`src/rtl/seq_alu.sv`:
```
// Multi-cycle 32-bit ALU with start/done handshake; shifts iterate one bit per cycle.
// Optional overflow flag on ADD/SUB is enabled by defining SEQ_ALU_OVF_EN.
module seq_alu (
  input  logic        clk,
  input  logic        rst,
  input  logic        start,
  input  logic [3:0]  Alu_Signal,
  input  logic [31:0] A,
  input  logic [31:0] B,
  input  logic [4:0]  shamt,
  output logic        busy,
  output logic        done,
  output logic [31:0] result,
  output logic        zero
`ifdef SEQ_ALU_OVF_EN
  ,
  output logic        overflow
`endif
);

  typedef enum logic [1:0] {IDLE, EXEC, SHIFT} state_t;

  localparam logic [3:0] OP_AND = 4'b0000;
  localparam logic [3:0] OP_OR  = 4'b0001;
  localparam logic [3:0] OP_ADD = 4'b0010;
  localparam logic [3:0] OP_XOR = 4'b0011;
  localparam logic [3:0] OP_SLL = 4'b0100;
  localparam logic [3:0] OP_SUB = 4'b0110;
  localparam logic [3:0] OP_SLT = 4'b0111;
  localparam logic [3:0] OP_SRL = 4'b1000;
  localparam logic [3:0] OP_SRA = 4'b1001;
  localparam logic [3:0] OP_LUI = 4'b1010;
  localparam logic [3:0] OP_NOR = 4'b1100;

  state_t             state;
  logic [4:0]         count;
  logic [3:0]         op_p0;
  logic signed [31:0] a_p0;
  logic signed [31:0] b_p0;
  logic [31:0]        exec_res;

  function automatic logic is_shift(input logic [3:0] op);
    return (op == OP_SLL) || (op == OP_SRL) || (op == OP_SRA);
  endfunction

  function automatic logic [31:0] alu_exec(input logic [3:0] op,
                                           input logic signed [31:0] a,
                                           input logic signed [31:0] b);
    case (op)
      OP_AND:  return a & b;
      OP_OR:   return a | b;
      OP_ADD:  return a + b;
      OP_XOR:  return a ^ b;
      OP_SUB:  return a - b;
      OP_SLT:  return (a < b) ? 32'd1 : 32'd0;
      OP_LUI:  return {b[15:0], 16'h0000};
      OP_NOR:  return ~(a | b);
      default: return 32'd0;
    endcase
  endfunction

  function automatic logic [31:0] shift_step(input logic [3:0] op, input logic [31:0] s);
    case (op)
      OP_SLL:  return {s[30:0], 1'b0};
      OP_SRL:  return {1'b0, s[31:1]};
      OP_SRA:  return {s[31], s[31:1]};
      default: return s;
    endcase
  endfunction

`ifdef SEQ_ALU_OVF_EN
  function automatic logic ovf_flag(input logic [3:0] op, input logic [31:0] a,
                                    input logic [31:0] b, input logic [31:0] r);
    case (op)
      OP_ADD:  return (a[31] == b[31]) && (r[31] != a[31]);
      OP_SUB:  return (a[31] != b[31]) && (r[31] != a[31]);
      default: return 1'b0;
    endcase
  endfunction
`endif

  assign exec_res = alu_exec(op_p0, a_p0, b_p0);

  // Control and result registers: reset aborts any operation in flight
  always_ff @(posedge clk or posedge rst) begin
    if (rst) begin
      state    <= IDLE;
      busy     <= 1'b0;
      done     <= 1'b0;
      result   <= 32'd0;
      zero     <= 1'b1;
      count    <= 5'd0;
`ifdef SEQ_ALU_OVF_EN
      overflow <= 1'b0;
`endif
    end else begin
      done <= 1'b0;
      case (state)
        IDLE: begin
          if (start) begin
            busy  <= 1'b1;
            count <= shamt;
            state <= is_shift(Alu_Signal) ? SHIFT : EXEC;
          end
        end
        EXEC: begin
          result   <= exec_res;
          zero     <= (exec_res == 32'd0);
          done     <= 1'b1;
          busy     <= 1'b0;
          state    <= IDLE;
`ifdef SEQ_ALU_OVF_EN
          overflow <= ovf_flag(op_p0, a_p0, b_p0, exec_res);
`endif
        end
        SHIFT: begin
          if (count != 5'd0) begin
            count <= count - 5'd1;
          end else begin
            result   <= b_p0;
            zero     <= (b_p0 == 32'd0);
            done     <= 1'b1;
            busy     <= 1'b0;
            state    <= IDLE;
`ifdef SEQ_ALU_OVF_EN
            overflow <= 1'b0;
`endif
          end
        end
        default: begin
          busy  <= 1'b0;
          state <= IDLE;
        end
      endcase
    end
  end

  // Operand latch; b_p0 doubles as the shift register
  always_ff @(posedge clk) begin
    if (state == IDLE && start) begin
      op_p0 <= Alu_Signal;
      a_p0  <= A;
      b_p0  <= B;
    end else if (state == SHIFT && count != 5'd0) begin
      b_p0  <= shift_step(op_p0, b_p0);
    end
  end

endmodule

```
`config.mk`:
```
export PLATFORM = ihp-sg13g2
export DESIGN_NAME = seq_alu
export DESIGN_NICKNAME = d
export VERILOG_FILES = /design/src/rtl/seq_alu.sv
export SDC_FILE = /design/constraint.sdc
export NUM_CORES = 1
export LEC_CHECK = 0
export ABC_AREA = 0
export BUFFER_PORTS_ARGS = -buffer_cell sg13g2_buf_2
export CAP_MARGIN = 20
export CORE_MARGIN = 20
export CORE_UTILIZATION = 40
export CTS_CLUSTER_DIAMETER = 40
export DETAILED_ROUTE_END_ITERATION = 10
export HOLD_SLACK_MARGIN = 0.05
export PLACE_DENSITY = 0.6
export SYNTH_ARGS = -nofsm -noshare
export SYNTH_HDL_FRONTEND = slang
export SYNTH_SLANG_ARGS = --single-unit
```
`constraint.sdc`:
```
create_clock -name clk -period 5.85 [get_ports clk]
set_input_delay 0.8775 -clock clk [delete_from_list [all_inputs] [get_ports clk]]
set_output_delay 0.8775 -clock clk [all_outputs]
set_load 0.01 [all_outputs]
```
### Yosys cells after proc, flatten, opt, wreduce, memory -nomap -nowiden

Index checks and enable logic that the tools add are counted.

| operators by class | value |
|---|---|
| $add $sub $neg | 3 |
| magnitude comparators | 1 |
| eq/ne operators | 19 |
| mux-type cells | 21 |
| bitwise logic cells | 4 |
| reductions and logical operators | 19 |

Operators with widths:

| operator | number |
|---|---|
| one-hot mux 32 bit (8 select lines) | 1 |
| 2-to-1 mux 32 bit | 3 |
| one-hot mux 32 bit (3 select lines) | 1 |
| zero test 32 bit | 2 |
| one-hot mux 32 bit (2 select lines) | 1 |
| adder 32 bit | 1 |
| bitwise AND 32 bit | 1 |
| less-than comparator 32 bit | 1 |
| NOT 32 bit | 1 |
| OR 32 bit | 1 |
| subtractor 32 bit | 1 |
| bitwise XOR 32 bit | 1 |
| == test 4 bit, second input constant | 6 |
| == test 4 x 3 -> 1 bit, second input constant | 4 |
| 2-to-1 mux 5 bit | 2 |
| one-hot mux 5 bit (2 select lines) | 1 |
| == test 4 x 2 -> 1 bit, second input constant | 2 |
| != test 2 bit, second input constant | 4 |
| 2-to-1 mux 2 bit | 3 |
| one-hot mux 1 bit (2 select lines) | 3 |
| AND reduction 2 bit | 3 |
| AND reduction 3 bit | 2 |
| nonzero test 2 bit | 3 |
| 2-to-1 mux 1 bit | 5 |
| other kinds (12) | 14 |

| word-level totals | value |
|---|---|
| register bits | 110 |
| input port bits | 76 |
| output and inout bits | 35 |
| word-level logic and storage cells | 77 |

### Longest topological paths before layout

Gate-level depths: netlist (run 1).

| logic depth | value |
|---|---|
| depth in word-level cells | 6 |
| depth in mapped cells | 19 |
| depth with buffers taken out | 15 |

### Worst setup path before layout (run 1)

Ideal clock, no wire load.

| timing path | value |
|---|---|
| path type | reg-to-reg |
| from | register a_p0[1] |
| to | register zero |
| library setup time | 0.137 ns |
| arrival time | 2.490 ns |
| data required time | 5.713 ns |
| path slack | 3.223 ns |
| stages on the path, launching flop included | 19 |
| buffers on the path | 3 |
| period minus slack after synthesis | 2.627 ns |
| cells stage by stage | dfrbpq_1 > buf_16 > a21o_1 > a221oi_1 > or4_1 > buf_8 > and3_1 > nand3b_1 > nand3_1 > buf_1 > a21oi_1 > mux2_1 > nor4_1 > nand4_1 > or4_1 > nor4_1 > nand4_1 > nor4_1 > a221oi_1 |

| between the ends | value |
|---|---|
| word-level cells in the longest chain between the ends | 5 |
| elaborated cells between the ends (all ways) | 11 |
| classes of those cells | add/sub: 2; order compare: 1; mux: 3; bitwise: 4; reduce/logical: 1 |

RTL lines:

| item | RTL line | source |
|---|---|---|
| from (decl) | 38 | `logic signed [31:0] a_p0;` |
| from (signal assigned) | 142 | `a_p0 <= A;` |
| less-than comparator 32 bit / OR 32 bit (equally long branches) | 55, 51, 57 |  |
| 2-to-1 mux 1 bit / NOT 32 bit (equally long branches) | 55, 57 |  |
| one-hot mux 32 bit (8 select lines) * | 49 | `case (op)` |
| zero test 32 bit * | 108 | `zero <= (exec_res == 32'd0);` |
| one-hot mux 1 bit (2 select lines) * | 98 | `case (state)` |
| to (signal assigned) | 108 |  |
| to (signal assigned) | 121 | `zero <= (b_p0 == 32'd0);` |
| to (decl) | 14 | `output logic zero` |

Mark *: on every way between the ends. The rest lies on a longest branch, timed or not.
A chain may end at the register's enable or synchronous reset.

### Worst setup path after layout (run 1)

| timing path | value |
|---|---|
| from | register b_p0[5] |
| to | register zero |

| between the ends | value |
|---|---|
| word-level cells in the longest chain between the ends | 5 |
| elaborated cells between the ends (all ways) | 13 |
| classes of those cells | add/sub: 2; order compare: 1; mux: 4; bitwise: 4; reduce/logical: 2 |

RTL lines:

| item | RTL line | source |
|---|---|---|
| from (decl) | 39 | `logic signed [31:0] b_p0;` |
| from (signal assigned) | 145 | `b_p0 <= shift_step(op_p0, b_p0);` |
| less-than comparator 32 bit / OR 32 bit (equally long branches) | 55, 51, 57 |  |
| 2-to-1 mux 1 bit / NOT 32 bit (equally long branches) | 55, 57 |  |
| one-hot mux 32 bit (8 select lines) | 49 |  |
| zero test 32 bit | 108 |  |
| one-hot mux 1 bit (2 select lines) * | 98 |  |

Mark *: on every way between the ends. The rest lies on a longest branch, timed or not. The select of a mux whose other input is x is not followed.

==> run_results.csv, run 1 <==
group,metric,value,unit
run_status,status,"complete, but fails checks",
run_status,failed_checks,"fanout limit",
timing,finalHoldViolations,0,
finish,syn2layout_area_growth,10.8,%
clock_network,clock_path_buffers,2,
synth,synth_comb_area_leader,"simple AND/OR/NAND/NOR gates",
clock_network,cts_resized,0,
synth,synth_area,0.0194,mm²
flow_run,maxCapViolCount,0,
synth,synth_top_area_share,27.8,%
synth,synth_most_common_cell,"nand2_1",
pwr,irDropWorstVdd,0.00895,V
setup_path,path_buf_inv,1,
timing,drv_fanout,1,
setup_path,path_cells,"buf_1 > xnor2_1 > nor3_1 > a22oi_1 > nand4_1 > and3_2 > a221oi_1 > a221oi_1 > o21ai_1 > nand4_1 > o21ai_1 > xor2_1 > a221oi_1 > and4_1 > a221oi_1",
synth,netlist_instances,1591,
setup_path,start_kind,"register",
worst_hold_path,min_to,"result[22]$_DFFE_PP0P_",
setup_path,critPathMaxFanout,7,
drt,vias,12035,
setup_path,crit_arrival,3.54,ns
synth,synth-xor-area-share,3.97,%
global_route,grt_pass1_wl,82700,µm
drt,wl,54800,µm
timing,setup_viol,0,
synth,synth-compound-area-share,25.8,%
timing,worstMarginPinSlew,0.535,ns
setup_path,cp_slowest_cell,"o21ai_1",
clock_network,cts_made_buffers,17,
setup_path,r2r_end,"zero$_DFFE_PP1P_",
floorplanning,initial_core_util,40.9,%
placement,place_congestion,0.570,
setup_path,reg2regPathDepth,15,
floorplanning,dieArea,0.0676,mm²
synth,synth_seq_cells,110,
drt,wire_per_inst,30.8,µm
setup_path,critPathRequiredTime,6.01,ns
synth,synth_flop_cell,"dfrbpq_1",
synth,yosysUniqueCellTypes,34,
placement,portBuffers,110,
pwr,power_density,268,mW/mm²
setup_path,slowest_delay,0.31,ns
clock_network,clkTransAtPathRegs,0.04,ns
drt,viasPerCell,6.76,
drt,drcViolationCount,0,
finish,drive_gt1_share,7.30,%
pwr,switchingPower,0.00263,W
synth,yosys.area_share.simple,28.3,%
synth,yosys_warnings,1,
synth,synth_commonest_cells,"nand2_1, o21ai_1, a21oi_1",
clock_network,cts_tree,"built",
clock_network,ctsHoldBuffers,0,
setup_path,crit_top_cell,"a221oi_1",
timing,max_freq,296,MHz
finish,antennaDiodeCount,0,
clock_network,cts_setup_buffers,0,
clock_network,cts_max_level,4,
pwr,power.internal,0.00312,W
global_route,grt_pass1_vias,11813,
timing,rsz0062_at_grt,"no",
setup_path,setup.worst_path.end_class,"register",
placement,place_hpwl,44200,µm
floorplanning,ioPinCount,111,
setup_path,r2r_start,"b_p0[5]$_DFFE_PP_",
setup_path,cp_top_family,"compound AO/OA/AOI/OAI gates",
finish,n_fill_cell,3043,
timing,timing.slew.headroom,78.7,%
worst_hold_path,hold_path.class,"register to register",
global_route,track_usage,10.4,%
pwr,clkPwrFrac,11.5,%
floorplanning,fp.dieW,260,µm
synth,yosys.area.top_type,"dfrbpq_1",
global_route,antenna_found_initial,0,
finish,nets,1857,
synth,synth-seq-area-share,27.8,%
clock_network,cts.sinks,110,
floorplanning,taps,0,
synth,synth_mux_area_share,5.81,%
pwr,p_leak,1690,nW
drt,first_pass_iters,5,
drt,drt_iter0_drc,866,
worst_hold_path,min_from,"result[22]$_DFFE_PP0P_",
clock_network,root_buffer,"buf_8",
global_route,grt_overflow_total,0,
timing,fin_crit_sh,57.7,%
timing,fin_crit,3.38,ns
timing,maxSlewViolCount,0,
synth,ys_top_cells_by_area,"dfrbpq_1, o21ai_1, nand2_1, a21oi_1, mux2_1",
floorplanning,core.rowCount,57,
drt,ant_nets,0,
global_route,grt_max_degree,17,
pwr,combinationalPowerShare,58.9,%
worst_hold_path,holdPathStages,2,
timing,fin_skew,0.0222,ns
pwr,p_sw_share,45.7,%
synth,syn_avg_cell_area,12.2,µm²
floorplanning,core,0.0474,mm²
clock_network,clk_latency,0.32,ns
setup_path,critPathKind,"register to register",
pwr,pwr-share-seq,29.6,%
timing,finalSetupTns,0,ns
setup_path,ff2ff_setup_slack,2.47,ns
floorplanning,die-height,260,µm
pwr,total_power,0.00575,W
==> routing by layer <==
metal	global-route usage, %	routed length [µm]
Metal2	23.4	24400
Metal3	18.3	26900
Metal4	0.509	3370
Metal5	0.0354	167
==> worst register-to-register path, delay by kind of cell, from the launching register on <==
family	cells	stage delay (ns)
XOR/XNOR	2	0.40
AO/OA/AOI/OAI	7	1.44
flip-flops	1	0.21
buffers and inverters	1	0.21
AND/OR/NAND/NOR	5	0.96
==> kinds of logic after synthesis <==
kind of cell,after synthesis
buffers and inverters,220
XOR/XNOR,53
AND/OR/NAND/NOR,654
multiplexers,62
AO/OA/AOI/OAI,491
flip-flops,110
other,1
==> state kept, by name (all words and copies together) (netlist names) <==
name and count:
a_p0 32, b_p0 32, result 32, count 5, op_p0 4, state 2
busy 1, done 1, zero 1
==> cells in the final DEF (no fill, tap or decap), types with 5 or more instances in the layout <==
master and n:
a21o_1 36, a21oi_1 160, a221oi_1 57, a22oi_1 52, and2_1 24, and3_1 14, buf_1 156, buf_16 16
buf_2 110, dfrbpq_1 110, inv_1 60, mux2_1 62, nand2_1 229, nand2b_1 30, nand3_1 31, nand3b_1 6
nand4_1 26, nor2_1 152, nor2b_1 36, nor3_1 35, nor4_1 23, o21ai_1 185, or2_1 29, or3_1 8
or4_1 5, tiehi 68, xnor2_1 30, xor2_1 23
==> through the flow <==
stage | util, % | setup WS (ns) | area (µm²) | std cells | hold slack (ns)
6_report | 45.3 | 2.47 | 21500 | 1781 | 0.286
5_1_grt | 45.3 | 2.19 | 21500 | 1781 | 0.312
4_1_cts | 45.3 | 2.53 | 21500 | 1781 | 0.288
3_5_place_dp | 43.7 | 2.55 | 20700 | 1762 | 0.279
3_3_place_gp | 43.7 | 2.66 | 20700 | 1762 | 0.283
2_1_floorplan | - | 3.22 | 19900 | 1658 | 0.270
==> how the worst max path moves through the flow <==
stage                 startpoint               end  slack (ns)  depth (start not counted)
2_1_floorplan  a_p0[1]$_DFFE_PP_  zero$_DFFE_PP1P_        3.22                         18
3_3_place_gp   b_p0[6]$_DFFE_PP_  zero$_DFFE_PP1P_        2.66                         16
3_5_place_dp   b_p0[6]$_DFFE_PP_  zero$_DFFE_PP1P_        2.55                         16
4_1_cts        b_p0[6]$_DFFE_PP_  zero$_DFFE_PP1P_        2.53                         16
5_1_grt        a_p0[5]$_DFFE_PP_  zero$_DFFE_PP1P_        2.19                         15
6_report       b_p0[5]$_DFFE_PP_  zero$_DFFE_PP1P_        2.47                         15
==> area by class of cell <==
| cell class | count | area (µm²) | share of cell area, % |
|---|---|---|---|
| inverters | 58 | 316 | 1.47 |
| clock inverters | 2 | 10.9 | 0.0507 |
| clock buffers | 17 | 749 | 3.49 |
| tie cells | 68 | 494 | 2.30 |
| repair buffers | 266 | 2130 | 9.92 |
| flip-flops and latches | 110 | 5390 | 25.1 |
| multi-input cells | 1260 | 12400 | 57.7 |
==> power by group through the flow <==
stage               Combinational, W  Sequential [W]  Clock [W]
CTS                          0.00331         0.00171   0.000673
global route                 0.00371         0.00174   0.000705
floorplan                    0.00251         0.00157          0
detailed placement           0.00330         0.00171          0
finish                       0.00339         0.00171   0.000662
global placement             0.00328         0.00171          0
(Power assumes the default switching activity.)
==> inputs of run 2 (changes only) <==
clock period = 3.3 ns   (was 5.85 ns; I/O delays follow)
==> run_results.csv, run 2 (same netlist as run 1, synthesis figures left out) <==
group,metric,value,unit
flow_run,maxCapViolCount,0,
setup_path,crit_arrival,3.26,ns
setup_path,start_kind,"register",
timing,timing.slew.headroom,83.1,%
finish,syn2layout_area_growth,12.4,%
setup_path,slowest_delay,0.30,ns
clock_network,clkTransAtPathRegs,0.03,ns
timing,maxSlewViolCount,0,
floorplanning,core,0.0474,mm²
finish,final_common_cell,"nand2_1",
global_route,antenna_found_initial,0,
clock_network,cts_tree,"built",
finish,drive_gt1_share,7.87,%
finish,final_area,0.0218,mm²
clock_network,clk_latency,0.31,ns
setup_path,cp_top_family,"simple AND/OR/NAND/NOR gates",
timing,fin_crit,3.09,ns
placement,placed_cell_area,0.0209,mm²
drt,wire_per_inst,30.0,µm
floorplanning,ioPinCount,111,
setup_path,path_cells,"buf_1 > nor2b_1 > nor3_1 > nor4_1 > nor3_1 > buf_1 > o21ai_1 > nand4_1 > nand4_1 > nand3_1 > buf_2 > a21oi_1 > o21ai_1 > a21oi_1 > xnor2_1 > a221oi_1 > and4_1 > a221oi_1",
global_route,track_usage,10.4,%
drt,ant_nets,0,
floorplanning,initial_core_util,40.9,%
setup_path,cp_slowest_cell,"nand4_1",
setup_path,startpoint,"b_p0[6]$_DFFE_PP_",
global_route,grt_max_degree,17,
drt,vias,12072,
setup_path,critPathMaxFanout,7,
timing,setup_viol,0,
pwr,p_leak,1660,nW
clock_network,ctsHoldBuffers,0,
drt,drcViolationCount,0,
global_route,grt_overflow_total,0,
placement,place_congestion,0.558,
setup_path,ff2ff_setup_slack,0.21,ns
setup_path,path_buf_inv,3,
clock_network,cts_max_level,4,
placement,place_hpwl,44500,µm
placement,portBuffers,110,
floorplanning,fp.dieW,260,µm
clock_network,cts.sinks,110,
floorplanning,core.rowCount,57,
worst_hold_path,min_to,"result[22]$_DFFE_PP0P_",
finish,nets,1894,
worst_hold_path,hold_path.class,"register to register",
timing,fin_skew,0.0163,ns
drt,wl,54600,µm
finish,antennaDiodeCount,0,
run_status,status,"complete, but fails checks",
setup_path,critPathKind,"register to register",
setup_path,setup.worst_path.end_class,"register",
setup_path,r2r_start,"b_p0[6]$_DFFE_PP_",
setup_path,cp.depth,18,
pwr,irDropWorstVdd,0.0153,V
timing,finalHoldViolations,0,
floorplanning,dieArea,0.0676,mm²
finish,layout_common_cells,"nand2_1, o21ai_1, buf_1",
timing,fin_crit_sh,93.7,%
clock_network,root_buffer,"buf_8",
setup_path,critPathRequiredTime,3.47,ns
global_route,grt_pass1_wl,82900,µm
worst_hold_path,holdPathStages,2,
timing,worstMarginPinSlew,0.424,ns
drt,viasPerCell,6.64,
worst_hold_path,min_from,"result[22]$_DFFE_PP0P_",
timing,worst_slack,0.208,ns
placement,post-place-ws,0.0935,ns
setup_path,reg2regPathDepth,18,
clock_network,clock_path_buffers,2,
pwr,power_density,474,mW/mm²
timing,max_freq,323,MHz
setup_path,r2r_end,"zero$_DFFE_PP1P_",
finish,reg.largest.list,"a_p0 x32, b_p0 x32, result x32",
drt,drt_iter0_drc,813,
floorplanning,taps,0,
run_status,failed_checks,"fanout limit",
global_route,grt_pass1_vias,11949,
timing,drv_fanout,1,
floorplanning,die-height,260,µm
clock_network,cts_made_buffers,17,
drt,first_pass_iters,5,
==> run 2: cell types whose count changed in the layout (fill, tap and decap cells not counted) <==
cell,delta
a21oi_1,-2
a21oi_2,+2
nor4_2,+2
buf_1,+28
nor4_1,-2
buf_2,+9
==> run 2: through the flow <==
stage               cells  setup TNS (ns)  util, %  power (W)  hold slack (ns)
floorplan            1658               0        -    0.00723            0.270
global placement     1788               0     44.1    0.00893            0.285
detailed placement   1788               0     44.1    0.00896            0.286
CTS                  1807               0     45.7     0.0102            0.296
global route         1818       -0.000123     46.0     0.0111            0.285
finish               1818               0     46.0     0.0103            0.296
==> run 2: what timing repair did <==
action	in CTS	in global routing
endpoints found under the setup margin	0	4
setup buffers	0	11
resized for setup	0	4
==> run 2: final cells by class <==
class	instances	area, µm²
Tie cell	68	494
Fill cell	3064	25600
Clock buffer	17	749
Inverter	58	316
Sequential cell	110	5390
Multi-Input combinational cell	1260	12400
Clock inverter	2	10.9
Timing Repair Buffer	303	2410
==> run 2: worst max-delay path by stage <==
stage / endpoint
after floorplan: zero$_DFFE_PP1P_
after global placement: zero$_DFFE_PP1P_
after detailed placement: zero$_DFFE_PP1P_
after CTS: zero$_DFFE_PP1P_
after global routing: zero$_DFFE_PP1P_
final: zero$_DFFE_PP1P_
==> run 2: report_power, final <==
group | total [W] | internal [W] | switching [W]
Clock | 0.00116 | 0.000729 | 0.000432
Combinational | 0.00613 | 0.00230 | 0.00383
Sequential | 0.00304 | 0.00261 | 0.000431
Total | 0.0103 | 0.00563 | 0.00469
==> run 2: metal layers <==
| metal | vias to the layer above | routed length (µm) | part of all wire [%] | GRT usage (%) |
|---|---|---|---|---|
| Metal1 | 6022 | - | - | - |
| Metal2 | 5589 | 24300 | 45 | 23.1 |
| Metal5 | - | 141 | 0.26 | 0 |
| Metal3 | 438 | 27100 | 50 | 18.6 |
| Metal4 | 23 | 3000 | 5.5 | 0.503 |
==> run 2: worst min-delay path, cell delays in order (launching register included) <==
cell and delay (ns):
dfrbpq_1 0.18, nand2_1 0.04, o21ai_1 0.04
==> inputs of run 3 (changes only) <==
RECOVER_POWER = 100   (was not set)
SKIP_CTS_REPAIR_TIMING = 1   (was not set)
==> run_results.csv, run 3 (same netlist as run 1, synthesis figures left out) <==
group,metric,value,unit
run_status,status,"complete, but fails checks",
run_status,failed_checks,"fanout limit",
drt,first_pass_iters,5,
placement,place_congestion,0.558,
clock_network,cts.sinks,110,
floorplanning,core.rowCount,57,
setup_path,critPathKind,"register to register",
timing,fin_crit_sh,93.3,%
floorplanning,core,0.0474,mm²
floorplanning,dieArea,0.0676,mm²
clock_network,root_buffer,"buf_8",
timing,whs,0.297,ns
setup_path,critPathRequiredTime,3.47,ns
pwr,p_sw_share,45.6,%
finish,final_common_cell,"nand2_1",
pwr,p_leak,1670,nW
timing,maxSlewViolCount,0,
timing,fin_crit,3.08,ns
drt,vias,12139,
timing,drv_fanout,1,
clock_network,clock_path_buffers,2,
pwr,switchingPower,0.00469,W
timing,timing.slew.headroom,82.5,%
worst_hold_path,hold_path.class,"register to register",
clock_network,cts_max_level,4,
floorplanning,die-height,260,µm
global_route,grt_pass1_wl,82900,µm
clock_network,clkTransAtPathRegs,0.03,ns
pwr,pwr-share-seq,29.5,%
pwr,irDropWorstVdd,0.0154,V
finish,antennaDiodeCount,0,
timing,setup_viol,0,
drt,wl,54500,µm
flow_run,maxCapViolCount,0,
setup_path,crit_arrival,3.25,ns
drt,viasPerCell,6.68,
pwr,power_density,474,mW/mm²
drt,drt_iter0_drc,814,
timing,max_freq,325,MHz
drt,wire_per_inst,30.0,µm
drt,ant_nets,0,
global_route,antenna_found_initial,0,
finish,drive_gt1_share,5.61,%
setup_path,critPathMaxFanout,7,
clock_network,cts_made_buffers,17,
pwr,total_power,0.0103,W
pwr,clkPwrFrac,11.3,%
finish,syn2layout_area_growth,12.0,%
pwr,power.internal,0.00559,W
global_route,grt_overflow_total,0,
global_route,grt_max_degree,17,
finish,nets,1894,
timing,finalHoldViolations,0,
timing,fin_skew,0.0158,ns
floorplanning,ioPinCount,111,
setup_path,setup.worst_path.end_class,"register",
pwr,combinationalPowerShare,59.1,%
placement,portBuffers,110,
clock_network,clk_latency,0.31,ns
setup_path,start_kind,"register",
global_route,track_usage,10.4,%
drt,drcViolationCount,0,
floorplanning,initial_core_util,40.9,%
floorplanning,taps,0,
finish,reg.largest.list,"a_p0 x32, b_p0 x32, result x32",
finish,multi_input_area,0.0124,mm²
finish,layout_common_cells,"nand2_1, buf_1, o21ai_1",
global_route,grt_pass1_vias,11949,
timing,worstMarginPinSlew,0.440,ns
finish,n_fill_cell,3074,
placement,place_hpwl,44500,µm
floorplanning,fp.dieW,260,µm
clock_network,cts_tree,"built",
finish,register_area,0.00539,mm²
[run 3: layer usage]
metal | vias to the layer above | routed length [µm] | track usage (%)
Metal1 | 6022 | - | -
Metal2 | 5619 | 23900 | 23.1
Metal3 | 476 | 27000 | 18.6
Metal4 | 22 | 3360 | 0.503
Metal5 | - | 185 | 0
[run 3: power groups by stage]
| stage | clock network (W) | logic, W | registers [W] |
|---|---|---|---|
| 6_report | 0.00117 | 0.00608 | 0.00304 |
| 5_1_grt | 0.00124 | 0.00667 | 0.00311 |
| 4_1_cts | 0.00118 | 0.00594 | 0.00304 |
| 3_5_place_dp | 0 | 0.00591 | 0.00305 |
| 3_3_place_gp | 0 | 0.00589 | 0.00304 |
| 2_1_floorplan | 0 | 0.00444 | 0.00279 |
[run 3: area by class of cell]
cell class                      instances  share of cell area [%]
Multi-Input combinational cell       1260                    57.1
Sequential cell                       110                    24.8
Timing Repair Buffer                  303                    10.8
Clock inverter                          2                  0.0502
Inverter                               58                    1.45
Clock buffer                           17                    3.45
Tie cell                               68                    2.27
[run 3: worst paths after layout]
check,startpoint,depth (start not counted),to,slack [ns]
hold reg to reg,result[14]$_DFFE_PP0P_,2,result[14]$_DFFE_PP0P_,0.30
setup / recovery,b_p0[6]$_DFFE_PP_,18,zero$_DFFE_PP1P_,0.22
min in group asynchronous,rst,2,count[1]$_DFFE_PP0P_,0.51
max in group asynchronous,rst,4,result[27]$_DFFE_PP0P_,2.22
setup reg to reg,b_p0[6]$_DFFE_PP_,18,zero$_DFFE_PP1P_,0.22
hold / removal,result[14]$_DFFE_PP0P_,2,result[14]$_DFFE_PP0P_,0.30
[run 3: worst max-delay path, stage by stage, from the launching register on]
cell      delay (ns)
dfrbpq_1        0.24
buf_1           0.17
nor2b_1         0.14
nor3_1          0.07
nor4_1          0.24
nor3_1          0.12
buf_1           0.12
o21ai_1         0.20
nand4_1         0.30
nand4_1         0.10
nand3_1         0.22
buf_2           0.14
a21oi_1         0.14
o21ai_1         0.10
a21oi_1         0.10
xnor2_1         0.08
a221oi_1        0.19
and4_1          0.19
a221oi_1        0.07
[run 3: stage by stage]
step           area (µm²)  util, %  TNS [ns]  worst slack (ns)  instances
3_3_place_gp        20900     44.1         0            0.0955       1788
4_1_cts             21700     45.7         0            0.0777       1807
3_5_place_dp        20900     44.1         0            0.0935       1788
6_report            21700     45.8         0             0.221       1818
5_1_grt             21700     45.8  -0.00525          -0.00525       1818
2_1_floorplan       19900        -         0             0.673       1658
